`config.mk`:
```
export PLATFORM = ihp-sg13g2
export DESIGN_NAME = freq_meter
export DESIGN_NICKNAME = d
export VERILOG_FILES = /design/src/rtl/freq_meter_pkg.sv /design/src/rtl/freq_meter_sig_sync_edge.sv /design/src/rtl/freq_meter.sv
export SDC_FILE = /design/constraint.sdc
export NUM_CORES = 1
export LEC_CHECK = 0
export BUFFER_PORTS_ARGS = -buffer_cell sg13g2_buf_2
export CAP_MARGIN = 40
export CORE_ASPECT_RATIO = 0.5
export CORE_MARGIN = 20
export CORE_UTILIZATION = 40
export CTS_CLUSTER_SIZE = 7
export DETAILED_ROUTE_END_ITERATION = 12
export SETUP_SLACK_MARGIN = 0.3
export SYNTH_ARGS = -nofsm -noshare
export SYNTH_HDL_FRONTEND = slang
export SYNTH_SLANG_ARGS = --single-unit
```
`constraint.sdc`:
```
create_clock -name clk50M -period 5.1 [get_ports clk50M]
set_clock_uncertainty 0.2 [all_clocks]
set_input_delay 1.02 -clock clk50M [delete_from_list [all_inputs] [get_ports clk50M]]
set_output_delay 1.02 -clock clk50M [all_outputs]
set_load 0.05 [all_outputs]
```
`src/rtl/freq_meter_pkg.sv`:
```
// Shared types and board constants for the gated frequency meter.
// FREQ_METER_AUTO_RESTART_EN (in freq_meter.sv) selects continuous measurement.
package freq_meter_pkg;

    typedef enum logic [1:0] {
        IDLE  = 2'd0,
        GATE  = 2'd1,
        LATCH = 2'd2
    } fm_state_e;

    // Board clock, shared with the clock-divider path.
    localparam int unsigned BOARD_CLK_HZ = 50_000_000;

    localparam int unsigned DEF_GATE_CYCLES = BOARD_CLK_HZ;
    localparam int unsigned DEF_CNT_W       = 26;
    localparam int unsigned DEF_SYNC_STAGES = 2;

endpackage

```
`src/rtl/freq_meter_sig_sync_edge.sv`:
```
// Multi-flop synchronizer for an asynchronous input followed by a rising-edge detector.
// A clean input edge sampled on clock edge b shows up as rise during the cycle after edge b+SYNC_STAGES-1.
module sig_sync_edge
    import freq_meter_pkg::*;
#(
    parameter int unsigned SYNC_STAGES = DEF_SYNC_STAGES
) (
    input  logic clk50M,
    input  logic Reset,
    input  logic async_in,
    output logic rise
);

    logic [SYNC_STAGES-1:0] sync_q;
    logic                   dly_q;

    always_ff @(posedge clk50M or posedge Reset) begin
        if (Reset) begin
            sync_q <= '0;
            dly_q  <= 1'b0;
        end else begin
            sync_q <= {sync_q[SYNC_STAGES-2:0], async_in};
            dly_q  <= sync_q[SYNC_STAGES-1];
        end
    end

    assign rise = sync_q[SYNC_STAGES-1] & ~dly_q;

endmodule

```
`src/rtl/freq_meter.sv`:
```
// Gated frequency counter: counts sig_in rising edges over GATE_CYCLES clk50M cycles.
// Define FREQ_METER_AUTO_RESTART_EN for continuous back-to-back windows after the first start.
module freq_meter
    import freq_meter_pkg::*;
#(
    parameter int unsigned GATE_CYCLES = DEF_GATE_CYCLES,
    parameter int unsigned CNT_W       = DEF_CNT_W,
    parameter int unsigned SYNC_STAGES = DEF_SYNC_STAGES
) (
    input  logic             clk50M,
    input  logic             Reset,
    input  logic             sig_in,
    input  logic             start,
    output logic             busy,
    output logic             done,
    output logic [CNT_W-1:0] freq_count,
    output logic             overflow
);

    localparam int unsigned         GATE_W    = $clog2(GATE_CYCLES);
    localparam logic [GATE_W-1:0]   GATE_LAST = GATE_W'(GATE_CYCLES - 1);
    localparam logic [CNT_W-1:0]    CNT_MAX   = '1;

    fm_state_e         state_q, state_d;
    logic [GATE_W-1:0] gate_cnt_q, gate_cnt_d;
    logic [CNT_W-1:0]  edge_cnt_q, edge_cnt_d;
    logic              ovf_q, ovf_d;
    logic [CNT_W-1:0]  freq_count_q, freq_count_d;
    logic              overflow_q, overflow_d;
    logic              done_q, done_d;
    logic              rise;

    sig_sync_edge #(
        .SYNC_STAGES (SYNC_STAGES)
    ) u_sync (
        .clk50M   (clk50M),
        .Reset    (Reset),
        .async_in (sig_in),
        .rise     (rise)
    );

    always_ff @(posedge clk50M or posedge Reset) begin
        if (Reset) begin
            state_q      <= IDLE;
            gate_cnt_q   <= '0;
            edge_cnt_q   <= '0;
            ovf_q        <= 1'b0;
            freq_count_q <= '0;
            overflow_q   <= 1'b0;
            done_q       <= 1'b0;
        end else begin
            state_q      <= state_d;
            gate_cnt_q   <= gate_cnt_d;
            edge_cnt_q   <= edge_cnt_d;
            ovf_q        <= ovf_d;
            freq_count_q <= freq_count_d;
            overflow_q   <= overflow_d;
            done_q       <= done_d;
        end
    end

    always_comb begin
        state_d      = state_q;
        gate_cnt_d   = gate_cnt_q;
        edge_cnt_d   = edge_cnt_q;
        ovf_d        = ovf_q;
        freq_count_d = freq_count_q;
        overflow_d   = overflow_q;
        done_d       = 1'b0;

        case (state_q)
            IDLE: begin
                if (start) begin
                    state_d    = GATE;
                    gate_cnt_d = '0;
                    edge_cnt_d = '0;
                    ovf_d      = 1'b0;
                end
            end

            GATE: begin
                gate_cnt_d = gate_cnt_q + 1'b1;
                // A full counter holds its value; the lost edge is what overflow reports.
                if (rise) begin
                    if (edge_cnt_q == CNT_MAX) begin
                        ovf_d = 1'b1;
                    end else begin
                        edge_cnt_d = edge_cnt_q + 1'b1;
                    end
                end
                // Result registers load on entry to LATCH so they are already valid while done is high.
                if (gate_cnt_q == GATE_LAST) begin
                    state_d      = LATCH;
                    freq_count_d = edge_cnt_d;
                    overflow_d   = ovf_d;
                    done_d       = 1'b1;
                end
            end

            LATCH: begin
`ifdef FREQ_METER_AUTO_RESTART_EN
                state_d    = GATE;
                gate_cnt_d = '0;
                edge_cnt_d = '0;
                ovf_d      = 1'b0;
`else
                state_d    = IDLE;
`endif
            end

            default: begin
                state_d = IDLE;
            end
        endcase
    end

    assign busy       = (state_q == GATE);
    assign done       = done_q;
    assign freq_count = freq_count_q;
    assign overflow   = overflow_q;

endmodule

```
# After elaboration in Yosys (flattened, before gate mapping)

Index checks and enable logic that the tools add are counted.

Reductions and logical operators: 5
Bitwise logic cells: 2
$add $sub $neg: 2
Equality and inequality tests: 5
Multiplexer cells: 14

Operators by type and width:

| kind                  | number |
|---|---|
| $pmux 26 s2           | 2 |
| $mux 26               | 3 |
| $add 26x1->26 const B | 2 |
| $eq 26x26->1 const B  | 2 |
| $reduce_and 2->1      | 3 |
| $mux 1                | 5 |
| $mux 2                | 2 |
| $pmux 2 s2            | 1 |
| $eq 2x1->1 const B    | 1 |
| $logic_not 2->1       | 1 |
| $ne 2x1->1 const B    | 1 |
| $ne 2x2->1 const B    | 1 |
| $pmux 1 s2            | 1 |
| $reduce_bool 2->1     | 1 |
| $and 1x1->1           | 1 |
| $not 1->1             | 1 |

Word-level logic and storage cells: 37
Input port bits: 4
Output and inout bits: 29
Register bits after elaboration: 86

# Logic depth before layout (Yosys ltp)

Gate-level depths: netlist of run 1.

Depth in word-level cells: 4
Mapped depth: 9

# Modules after synthesis

From an unflattened synthesis of run 1, not the netlist that was laid out.

Cell total of the unflattened synthesis: 546
Area, all modules: 8601.2 um^2

By module, submodules not included:

| module        | instances | area each (um^2) | cells each |
|---|---|---|---|
| freq_meter    | 1         | 8436.1           | 541 |
| sig_sync_edge | 1         | 165.1            | 5 |

# Worst setup path after synthesis of run 1

OpenSTA, ideal clock, no wires.

Path kind: reg-to-output
From: register state_q[1]
To: output port busy
Setup slack: 2985 ps
Cell stages (with the launch flop): 5
Arrival time: 895 ps
Path buffers: 2
Cells stage by stage: dfrbpq_1 nand2b_1 inv_1 buf_1 buf_1

Longest elaborated chain between the ends: 1

RTL lines:

| what                     | RTL line          | text |
|---|---|---|
| start: declaration       | freq_meter.sv:24  | `fm_state_e state_q, state_d;` |
| start signal: assignment | freq_meter.sv:52  | `state_q <= state_d;` |
| $eq 2x1->1               | freq_meter.sv:117 | `assign busy = (state_q == GATE);` |
| end: declaration         | freq_meter.sv:14  | `output logic busy,` |

Every way passes these cells.

# Worst setup path in the final report of run 1

From: register gate_cnt_q[0]
To: register freq_count_q[12] (netlist: freq_count[12])

Longest elaborated chain between the ends: 2

RTL lines:

| what                       | RTL line         | text |
|---|---|---|
| start: declaration         | freq_meter.sv:25 | `logic [GATE_W-1:0] gate_cnt_q, gate_cnt_d;` |
| start signal: assignment   | freq_meter.sv:53 | `gate_cnt_q <= gate_cnt_d;` |
| $eq 26x26->1               | freq_meter.sv:92 | `if (gate_cnt_q == GATE_LAST) begin` |
| $reduce_and 2->1 (no line) | n/a              |  |
| end signal: assignment     | freq_meter.sv:56 | `freq_count_q <= freq_count_d;` |
| end: declaration           | freq_meter.sv:28 | `logic [CNT_W-1:0] freq_count_q, freq_count_d;` |

Every way passes these cells.
A chain may end at the register's enable or synchronous reset.

==> flow_metrics.tcl, run 1 <==
set metrics [dict create \
    vias 4099 \
    nNetsFinal 603 \
    drtPass1Iterations 4 \
    critPathMostFrequentCell "buf_1" \
    wl_metal3_mm 7.06 \
    rrSetupSlack_ns 2.82 \
    synth_area_leaders "dfrbpq_1 48%, o21ai_1 7.3%, a21oi_1 4.1%" \
    synth_area_mm2 0.00870 \
    dieArea_mm2 0.0359 \
    status "finished, violations left" \
    worstMarginPinSlew_ns 0.475 \
    whs_ns 0.0321 \
    layout_min_cycle_time_ns 2.28 \
    core_area_mm2 0.0205 \
    hold_class "reg -> reg" \
    synth_common_cells "86 x dfrbpq_1, 70 x o21ai_1, 41 x inv_1" \
    postCtsHoldBufs 1 \
    yosys_warnings 1 \
    pin_count 33 \
    seq_area_frac_synth 0.484 \
    grt_use_total 0.0598 \
    rsz0062_at_grt "false" \
    hold_viol 0 \
    grt_max_degree 17 \
    power_density_mw_per_mm2 196 \
    wl_metal4_um 447 \
    cts_buffers 17 \
    avgViaCountPerCell 6.75 \
    syn_nets 551 \
    violations "max-fanout violations" \
    grt_first_pass_wirelength_mm 25.9 \
    die_h_um 144 \
    relSlewSlack 0.811 \
    fin_setup_tns_ns 0 \
    syn_to_final_growth_pct 10.9 \
    cp.required_ns 5.08 \
    period_share 0.447 \
    arrival_ns 2.26 \
    cts_tree "built" \
    drt_iter0_drc 216 \
    clockBufferDepth 2 \
    numPlacedInstances 579 \
    crit_path_end_kind "flop" \
    clk_pin_slew_worst_paths_ns 0.03 \
    syn_inst 547 \
    synth_top_area_share 0.484 \
    rows 26 \
    drcViolationCount 0 \
    dp_hpwl_mm 11.8 \
    fin_cells 607 \
    synth.most_common_cell "dfrbpq_1" \
    synth_top_flop_cell "dfrbpq_1" \
    maxSlewViolCount 0 \
    grt_antenna_before_repair 0 \
    slowest_stage "nand4_1" \
    slowest_delay_ns 0.29 \
    worst-path-max-fanout 8 \
    antenna_cells 0 \
    cap_violations 0 \
    power.leakage_nw 728 \
    crit_path_start_kind "flop" \
    cts_root_buf "buf_8" \
    finalSetupViolations 0 \
    total_power_mw 1.89 \
    synth_cell_types 34 \
    avgSynthCellArea_um2 15.9 \
    port_buffers 32 \
    drv_fanout 1 \
    first_global_vias 4159 \
    synth_seq_cells 86 \
    cts.sinks 86 \
    routed_wl_mm 16.0 \
    ir_drop_uv 2270 \
    die_w_um 249 \
    yosysTopAreaCell "dfrbpq_1" \
    critPathKind "reg -> reg" \
    htreeDepth 4 \
    ant_nets 0 \
    crit_buf_inv 4 \
    crit_family "simple AND/OR/NAND/NOR gates" \
    avgRoutedWirePerCell_um 26.3 \
    initial_utilization 0.425 \
    gr-total-overflow 0 \
    cts_setup_buffers 0 \
    wl_metal2_mm 8.45 \
    max_freq_ghz 0.439 \
    tap_cells 0 \
    cts_resized 0 \
    clkLatencyLatePin_ns 0.30 \
    cp_cell_sequence "nand3_1 > nor2_1 > nand4_1 > buf_1 > buf_1 > buf_1 > buf_1 > nor3_1 > a21o_1" \
    drive_above_1_share 0.105 \
    place_congestion 0.458 \
]
final timing paths:
path	from	to	cells after the start
worst max-delay path	gate_cnt_q[0]	freq_count[12]	9
worst min-delay path	u_sync.sync_q[1]	u_sync.dly_q	0
worst max register to register	gate_cnt_q[0]	freq_count[12]	9
worst min register to register	u_sync.sync_q[1]	u_sync.dly_q	0
max in group asynchronous	Reset	edge_cnt_q[16]	5
min in group asynchronous	Reset	state_q[1]	2
registers in the layout (all words and copies together) (netlist names):
signal,count
state_q,2
edge_cnt_q,26
u_sync.dly_q,1
ovf_q,1
freq_count,26
overflow,1
u_sync.sync_q,2
done,1
gate_cnt_q,26
final cells by class:
type	count	area, um^2
repair buffers	80	648
inverters	41	223
clock buffers	17	749
fillers	1206	10800
clock inverters	10	54.4
flip-flops and latches	86	4210
multi-input cells	373	3760
worst register-to-register path: cells and delay by family (launching register included):
| kind | cells | stage delay, ns |
|---|---|---|
| buf+inv | 4 | 0.69 |
| compound gates | 1 | 0.09 |
| simple gates | 4 | 0.96 |
| flops | 1 | 0.22 |
metal layers:
layer	GRT usage	part of all wire	up-vias
Metal1	-	-	2122
Metal2	0.143	0.53	1897
Metal3	0.0993	0.44	80
Metal4	0.00145	0.028	0
Metal5	0	0	-
power by group:
part	switching, mW	internal, mW
Sequential	0.0568	1.01
Combinational	0.0769	0.0533
Clock	0.217	0.475
per-stage QoR:
stage          setup WS (ns)   util  instance area (um^2)
3_3_place_gp            2.67  0.431                  8830
2_1_floorplan           2.18      -                  8700
3_5_place_dp            2.65  0.431                  8830
6_report                2.82  0.471                  9650
4_1_cts                 2.80  0.471                  9650
5_1_grt                 2.53  0.471                  9650
kinds of logic after synthesis:
| logic type | count (synthesis) | synth area share |
|---|---|---|
| AND/OR/NAND/NOR | 213 | 0.238 |
| AO/OA/AOI/OAI | 141 | 0.159 |
| buffers and inverters | 88 | 0.0835 |
| flip-flops | 86 | 0.484 |
| XOR/XNOR | 11 | 0.0184 |
| multiplexers | 8 | 0.0167 |
cells in the final DEF (no fill, tap or decap), drive strengths merged:
cell type and count:
a21o 11, a21oi 45, a221oi 1, a22oi 14, and2 9, and3 5, and4 11, buf 96
dfrbpq 86, dlygate4sd3 1, inv 51, mux2 8, nand2 36, nand2b 4, nand3 28, nand3b 1
nand4 26, nor2 34, nor2b 2, nor3 23, nor4 22, o21ai 70, or2 6, or3 3
or4 3, xnor2 8, xor2 3
Note: power is estimated with default switching activity, not from simulation.
==> inputs of run 2 (changes only) <==
clock period = 2 ns   (was 5.1 ns; I/O delays follow)
==> run 2 against run 1 <==
The run still ends with max-fanout violations unresolved. Total power grew to 2.6 times the previous value. Utilization grew 2.0 points. First-iteration DRC count increased by 16%. Sequential share of layout area decreased by 1.8 points. Count of clock-buffer cells in the layout is the same. Clock power increased to 2.6 times the previous value. Worst hold slack worse by 0.023 ns. Critical endpoint is now edge_cnt_q[23].
==> flow_metrics.tcl, run 2 (synthesis gave the netlist of run 1 again) <==
set metrics [dict create \
    status "finished, violations left" \
    violations "max-fanout violations" \
    r2r.worst_path.cells 5 \
    drv_fanout 1 \
    layout_commonest_cell "dfrbpq_1" \
    clockBufferDepth 2 \
    finalSetupViolations 0 \
    die_w_um 249 \
    clkLatencyLatePin_ns 0.30 \
    drcViolationCount 0 \
    cts_root_buf "buf_8" \
    layout_min_cycle_time_ns 1.66 \
    comb_power_share 0.072 \
    cp.required_ns 1.97 \
    critPathKind "reg -> reg" \
    clk_pin_slew_worst_paths_ns 0.03 \
    grt_use_total 0.0613 \
    syn_to_final_growth_pct 15.7 \
    switching_share 0.191 \
    power_density_mw_per_mm2 482 \
    crit_path_start_kind "flop" \
    period_share 0.830 \
    htreeDepth 4 \
    startpoint "edge_cnt_q[8]" \
    rsz0062_at_grt "true" \
    reg2reg_to "edge_cnt_q[23]" \
    crit_path_end_kind "flop" \
    initial_utilization 0.425 \
    place_congestion 0.455 \
    internal_power_mw 3.93 \
    numPlacedInstances 602 \
    pin_count 33 \
    mostFrequentLayoutCells "86 x dfrbpq_1, 73 x buf_1, 70 x o21ai_1" \
    crit_path_end "edge_cnt_q[23]" \
    holdPathStages 0 \
    gr-total-overflow 0 \
    fin_cells 649 \
    nFillCells 1184 \
    ir_drop_uv 3380 \
    arrival_ns 1.63 \
    cap_violations 0 \
    routed_wl_mm 16.6 \
    nNetsFinal 645 \
    dieArea_mm2 0.0359 \
    antenna_cells 0 \
    worst-path-max-fanout 6 \
    fin_setup_tns_ns 0 \
    port_buffers 32 \
    max_freq_ghz 0.602 \
    tap_cells 0 \
    relSlewSlack 0.836 \
    total_power_mw 4.85 \
    hold_viol 0 \
    ant_nets 0 \
    avgRoutedWirePerCell_um 25.6 \
    first_global_vias 4223 \
    whs_ns 0.00933 \
    setup_ws_ns 0.339 \
    timing.rr.start "edge_cnt_q[8]" \
    rrSetupSlack_ns 0.34 \
    drt_iter0_drc 250 \
    dp_hpwl_mm 12.3 \
    grt_max_degree 17 \
    dpl_cell_area_mm2 0.00902 \
    power.switching_mw 0.927 \
    grt_antenna_before_repair 0 \
    grt_first_pass_wirelength_mm 26.3 \
    cts_buffers 17 \
    clock_power_share 0.366 \
    place_ws_ns 0.218 \
    die_h_um 144 \
    worstMarginPinSlew_ns 0.412 \
    seqPwrFrac 0.561 \
    rows 26 \
    power.leakage_nw 708 \
    hold_class "reg -> reg" \
    cts_tree "built" \
    drtPass1Iterations 4 \
    cts.sinks 86 \
    maxSlewViolCount 0 \
    vias 4310 \
    utilization 0.491 \
    drive_above_1_share 0.140 \
    design_area_mm2 0.0101 \
    core_area_mm2 0.0205 \
    avgViaCountPerCell 6.64 \
]
run 2: cell count changes in the layout (fill, tap and decap cells not counted), sizes merged:
cell,before,now
buf,96,138
run 2: timing repair:
action / in CTS / in global routing
hold endpoints to repair: 1 / 0
pin swaps: 3 / 4
cloned: 0 / 0
resized for setup: 2 / 16
hold buffers: 1 / 0
setup endpoints to repair: 20 / 52
setup buffers: 6 / 13
run 2: worst min path at each step:
stage,start,endpoint
after global placement,u_sync.sync_q[0],u_sync.sync_q[1]
after CTS,u_sync.sync_q[0],u_sync.sync_q[1]
after detailed placement,u_sync.sync_q[0],u_sync.sync_q[1]
final,u_sync.sync_q[0],u_sync.sync_q[1]
after floorplan,u_sync.sync_q[0],u_sync.sync_q[1]
after global routing,u_sync.sync_q[0],u_sync.sync_q[1]
run 2: cell type report:
class / instances / area, um^2 / share of cell area
Multi-Input combinational cell: 373 / 3800 / 0.378
Sequential cell: 86 / 4210 / 0.419
Timing Repair Buffer: 122 / 1010 / 0.101
Inverter: 41 / 227 / 0.0225
Clock buffer: 17 / 749 / 0.0745
Clock inverter: 10 / 54.4 / 0.00541
run 2: layer usage:
layer   track usage  up-vias  wire length, um
Metal1            -     2201                -
Metal2        0.150     2003             8740
Metal3        0.100      106             7360
Metal4            0        0              534
Metal5            0        -                0
run 2: power by group through the flow:
| stage | registers (mW) | logic, mW | clock network (mW) |
|---|---|---|---|
| 2_1_floorplan | 2.68 | 0.302 | 0 |
| 3_3_place_gp | 2.73 | 0.334 | 0 |
| 3_5_place_dp | 2.74 | 0.340 | 0 |
| 4_1_cts | 2.72 | 0.346 | 1.80 |
| 5_1_grt | 2.74 | 0.395 | 1.87 |
| 6_report | 2.72 | 0.351 | 1.78 |
run 2: worst max-delay path, stage by stage, from the launching register on:
cell	delay (ns)
dfrbpq_1	0.23
nand4_1	0.27
nor4_1	0.41
nand4_1	0.22
a21o_1	0.16
o21ai_1	0.04
==> inputs of run 3 (changes only) <==
ABC_AREA = 1   (was not set)
clock period = 1.6 ns   (was 2 ns; I/O delays follow)
==> run 3 against run 2 <==
The run ends with max-fanout violations, negative setup slack unresolved. Sequential power up 23%. Routed wire length is 1.1% lower. Worst setup slack got worse by 0.46 ns. Via count shrank 4.8%. Non-clock buffer count is 105 higher. Die area fell by 9.3%. Total power increased by 29%. Critical path type unchanged.
==> flow_metrics.tcl, run 3 <==
set metrics [dict create \
    status "finished, violations left" \
    violations "max-fanout violations, negative setup slack" \
    cts_buffers 17 \
    synth.most_common_cell "nand2_1" \
    power.leakage_nw 561 \
    crit_path_end_kind "flop" \
    layout_commonest_cell "buf_1" \
    drcViolationCount 0 \
    nFillCells 910 \
    grt_antenna_before_repair 0 \
    synth_common_cells "89 x nand2_1, 86 x dfrbpq_1, 61 x inv_1, 61 x o21ai_1, 29 x a21oi_1" \
    initial_utilization 0.416 \
    seq_area_mm2 0.00423 \
    cts.sinks 86 \
    grt_first_pass_wirelength_mm 24.0 \
    cts_tree "built" \
    drive_above_1_share 0.322 \
    power_density_mw_per_mm2 569 \
    max_freq_ghz 0.583 \
    rsz0062_at_grt "true" \
    maxSlewViolCount 0 \
    syn_inst 481 \
    clkLatencyLatePin_ns 0.29 \
    rows 25 \
    dpl_cell_area_mm2 0.00884 \
    finalSetupViolations 66 \
    yosys_warnings 1 \
    nNetsFinal 714 \
    grt_busiest_layer "Metal2" \
    metal3_usage 0.0973 \
    drv_fanout 1 \
    gr-total-overflow 0 \
    mostFrequentLayoutCells "144 x buf_1, 74 x dfrbpq_1, 61 x o21ai_1, 61 x buf_2, 54 x inv_1" \
    synth_top_area_share 0.549 \
    avgViaCountPerCell 5.72 \
    antenna_cells 0 \
    ant_nets 0 \
    core_area_mm2 0.0185 \
    pin_count 33 \
    hold_class "reg -> reg" \
    grtUsagemetal4 0 \
    synth_seq_cells 86 \
    worst-path-max-fanout 4 \
    layout_min_cycle_time_ns 1.72 \
    synth_cell_types 29 \
    place_ws_ns -0.0512 \
    routed_wl_mm 16.4 \
    critPathKind "reg -> reg" \
    ir_drop_uv 7940 \
    first_global_vias 3937 \
    place_congestion 0.453 \
    port_buffers 32 \
    synth_area_leaders "dfrbpq_1 55%, nand2_1 8.4%, o21ai_1 7.2%" \
    seq_area_frac_synth 0.549 \
    setup_ws_ns -0.117 \
    worstMarginPinSlew_ns 0.227 \
    utilization 0.597 \
    vias 4104 \
    grt_use_total 0.0620 \
    hold_viol 0 \
    relSlewSlack 0.909 \
    grt_max_degree 17 \
    syn_nets 485 \
    yosysTopAreaCell "dfrbpq_1" \
    dieArea_mm2 0.0325 \
    synth_area_mm2 0.00767 \
    cap_violations 0 \
    htreeDepth 4 \
    drt_iter0_drc 194 \
    drtPass1Iterations 4 \
    cp.required_ns 1.56 \
    arrival_ns 1.68 \
    gr-usage-metal2 0.157 \
    die_w_um 236 \
    design_area_mm2 0.0110 \
    syn_to_final_growth_pct 43.6 \
    die_h_um 138 \
    dp_hpwl_mm 10.8 \
    clockBufferDepth 2 \
    clk_pin_slew_worst_paths_ns 0.03 \
    multiInputGateArea_mm2 0.00336 \
    crit_path_start_kind "flop" \
    avgSynthCellArea_um2 16.0 \
    synth_top_flop_cell "dfrbpq_1" \
    cts_root_buf "buf_8" \
    period_share 1.07 \
    tap_cells 0 \
    avgRoutedWirePerCell_um 22.9 \
]
## run 3: timing repair
item / CTS / global route
hold buffers: 2 / 0
pin swaps: 26 / 32
setup buffers: 39 / 43
gates resized for setup: 76 / 77
hold endpoints to repair: 2 / 0
endpoints found under the setup margin: 76 / 80
## run 3: report_power, final
| group | switching (mW) | internal (mW) |
|---|---|---|
| sequential | 0.107 | 3.24 |
| combinational | 0.395 | 0.308 |
| clock | 0.700 | 1.51 |
| total | 1.20 | 5.06 |
## run 3: final timing paths
kind	from	end	slack, ns	depth (start not counted)
worst min-delay path	u_sync.sync_q[1]	u_sync.dly_q	0.009	0
max in group asynchronous	Reset	gate_cnt_q[6]	0.74	4
worst max-delay path	edge_cnt_q[4]	edge_cnt_q[19]	-0.12	12
worst max register to register	edge_cnt_q[4]	edge_cnt_q[19]	-0.12	12
worst min register to register	u_sync.sync_q[1]	u_sync.dly_q	0.009	0
min in group asynchronous	Reset	gate_cnt_q[12]	0.07	2
## run 3: critical path, cell delays in order (launching register included)
cell      delay (ns)
dfrbpq_1        0.18
nand3_1         0.12
nor4_2          0.18
nand3_1         0.18
buf_1           0.13
buf_8           0.09
inv_4           0.03
nand2_2         0.12
buf_1           0.11
o21ai_1         0.04
a21o_1          0.10
nand2_1         0.05
o21ai_1         0.05
## run 3: area by class of cell
cell class | instances | share of cell area
sequential | 86 | 0.384
multi-input combinational | 316 | 0.305
timing repair buffer | 227 | 0.201
clock buffer | 17 | 0.0680
inverter | 62 | 0.0366
clock inverter | 10 | 0.00494
## run 3: logic make-up (layout without fill, tap and decap cells)
| logic type | count (synthesis) | count (layout) | share of synthesized area |
|---|---|---|---|
| buffers and inverters | 79 | 316 | 0.0629 |
| AO/OA/AOI/OAI | 99 | 99 | 0.120 |
| flip-flops | 86 | 86 | 0.549 |
| multiplexers | 14 | 14 | 0.0331 |
| AND/OR/NAND/NOR | 192 | 192 | 0.214 |
| XOR/XNOR | 11 | 11 | 0.0208 |
## run 3: stage by stage
stage / TNS (ns) / hold slack, ns / total power [mW] / instances
floorplan: 0 / -0.0164 / 3.70 / 481
global placement: -0.0558 / -0.00752 / 3.90 / 607
detailed placement: -0.406 / -0.0140 / 3.91 / 607
CTS: -0.0573 / 0.0123 / 6.19 / 675
global route: -10.15 / 0.0180 / 6.46 / 718
finish: -3.35 / 0.00888 / 6.27 / 718
## run 3: routing by layer
metal	up-vias	part of all wire	routed length (um)
Metal1	2118	-	-
Metal5	-	0.0011	18
Metal3	124	0.39	6370
Metal4	4	0.038	633
Metal2	1858	0.57	9420
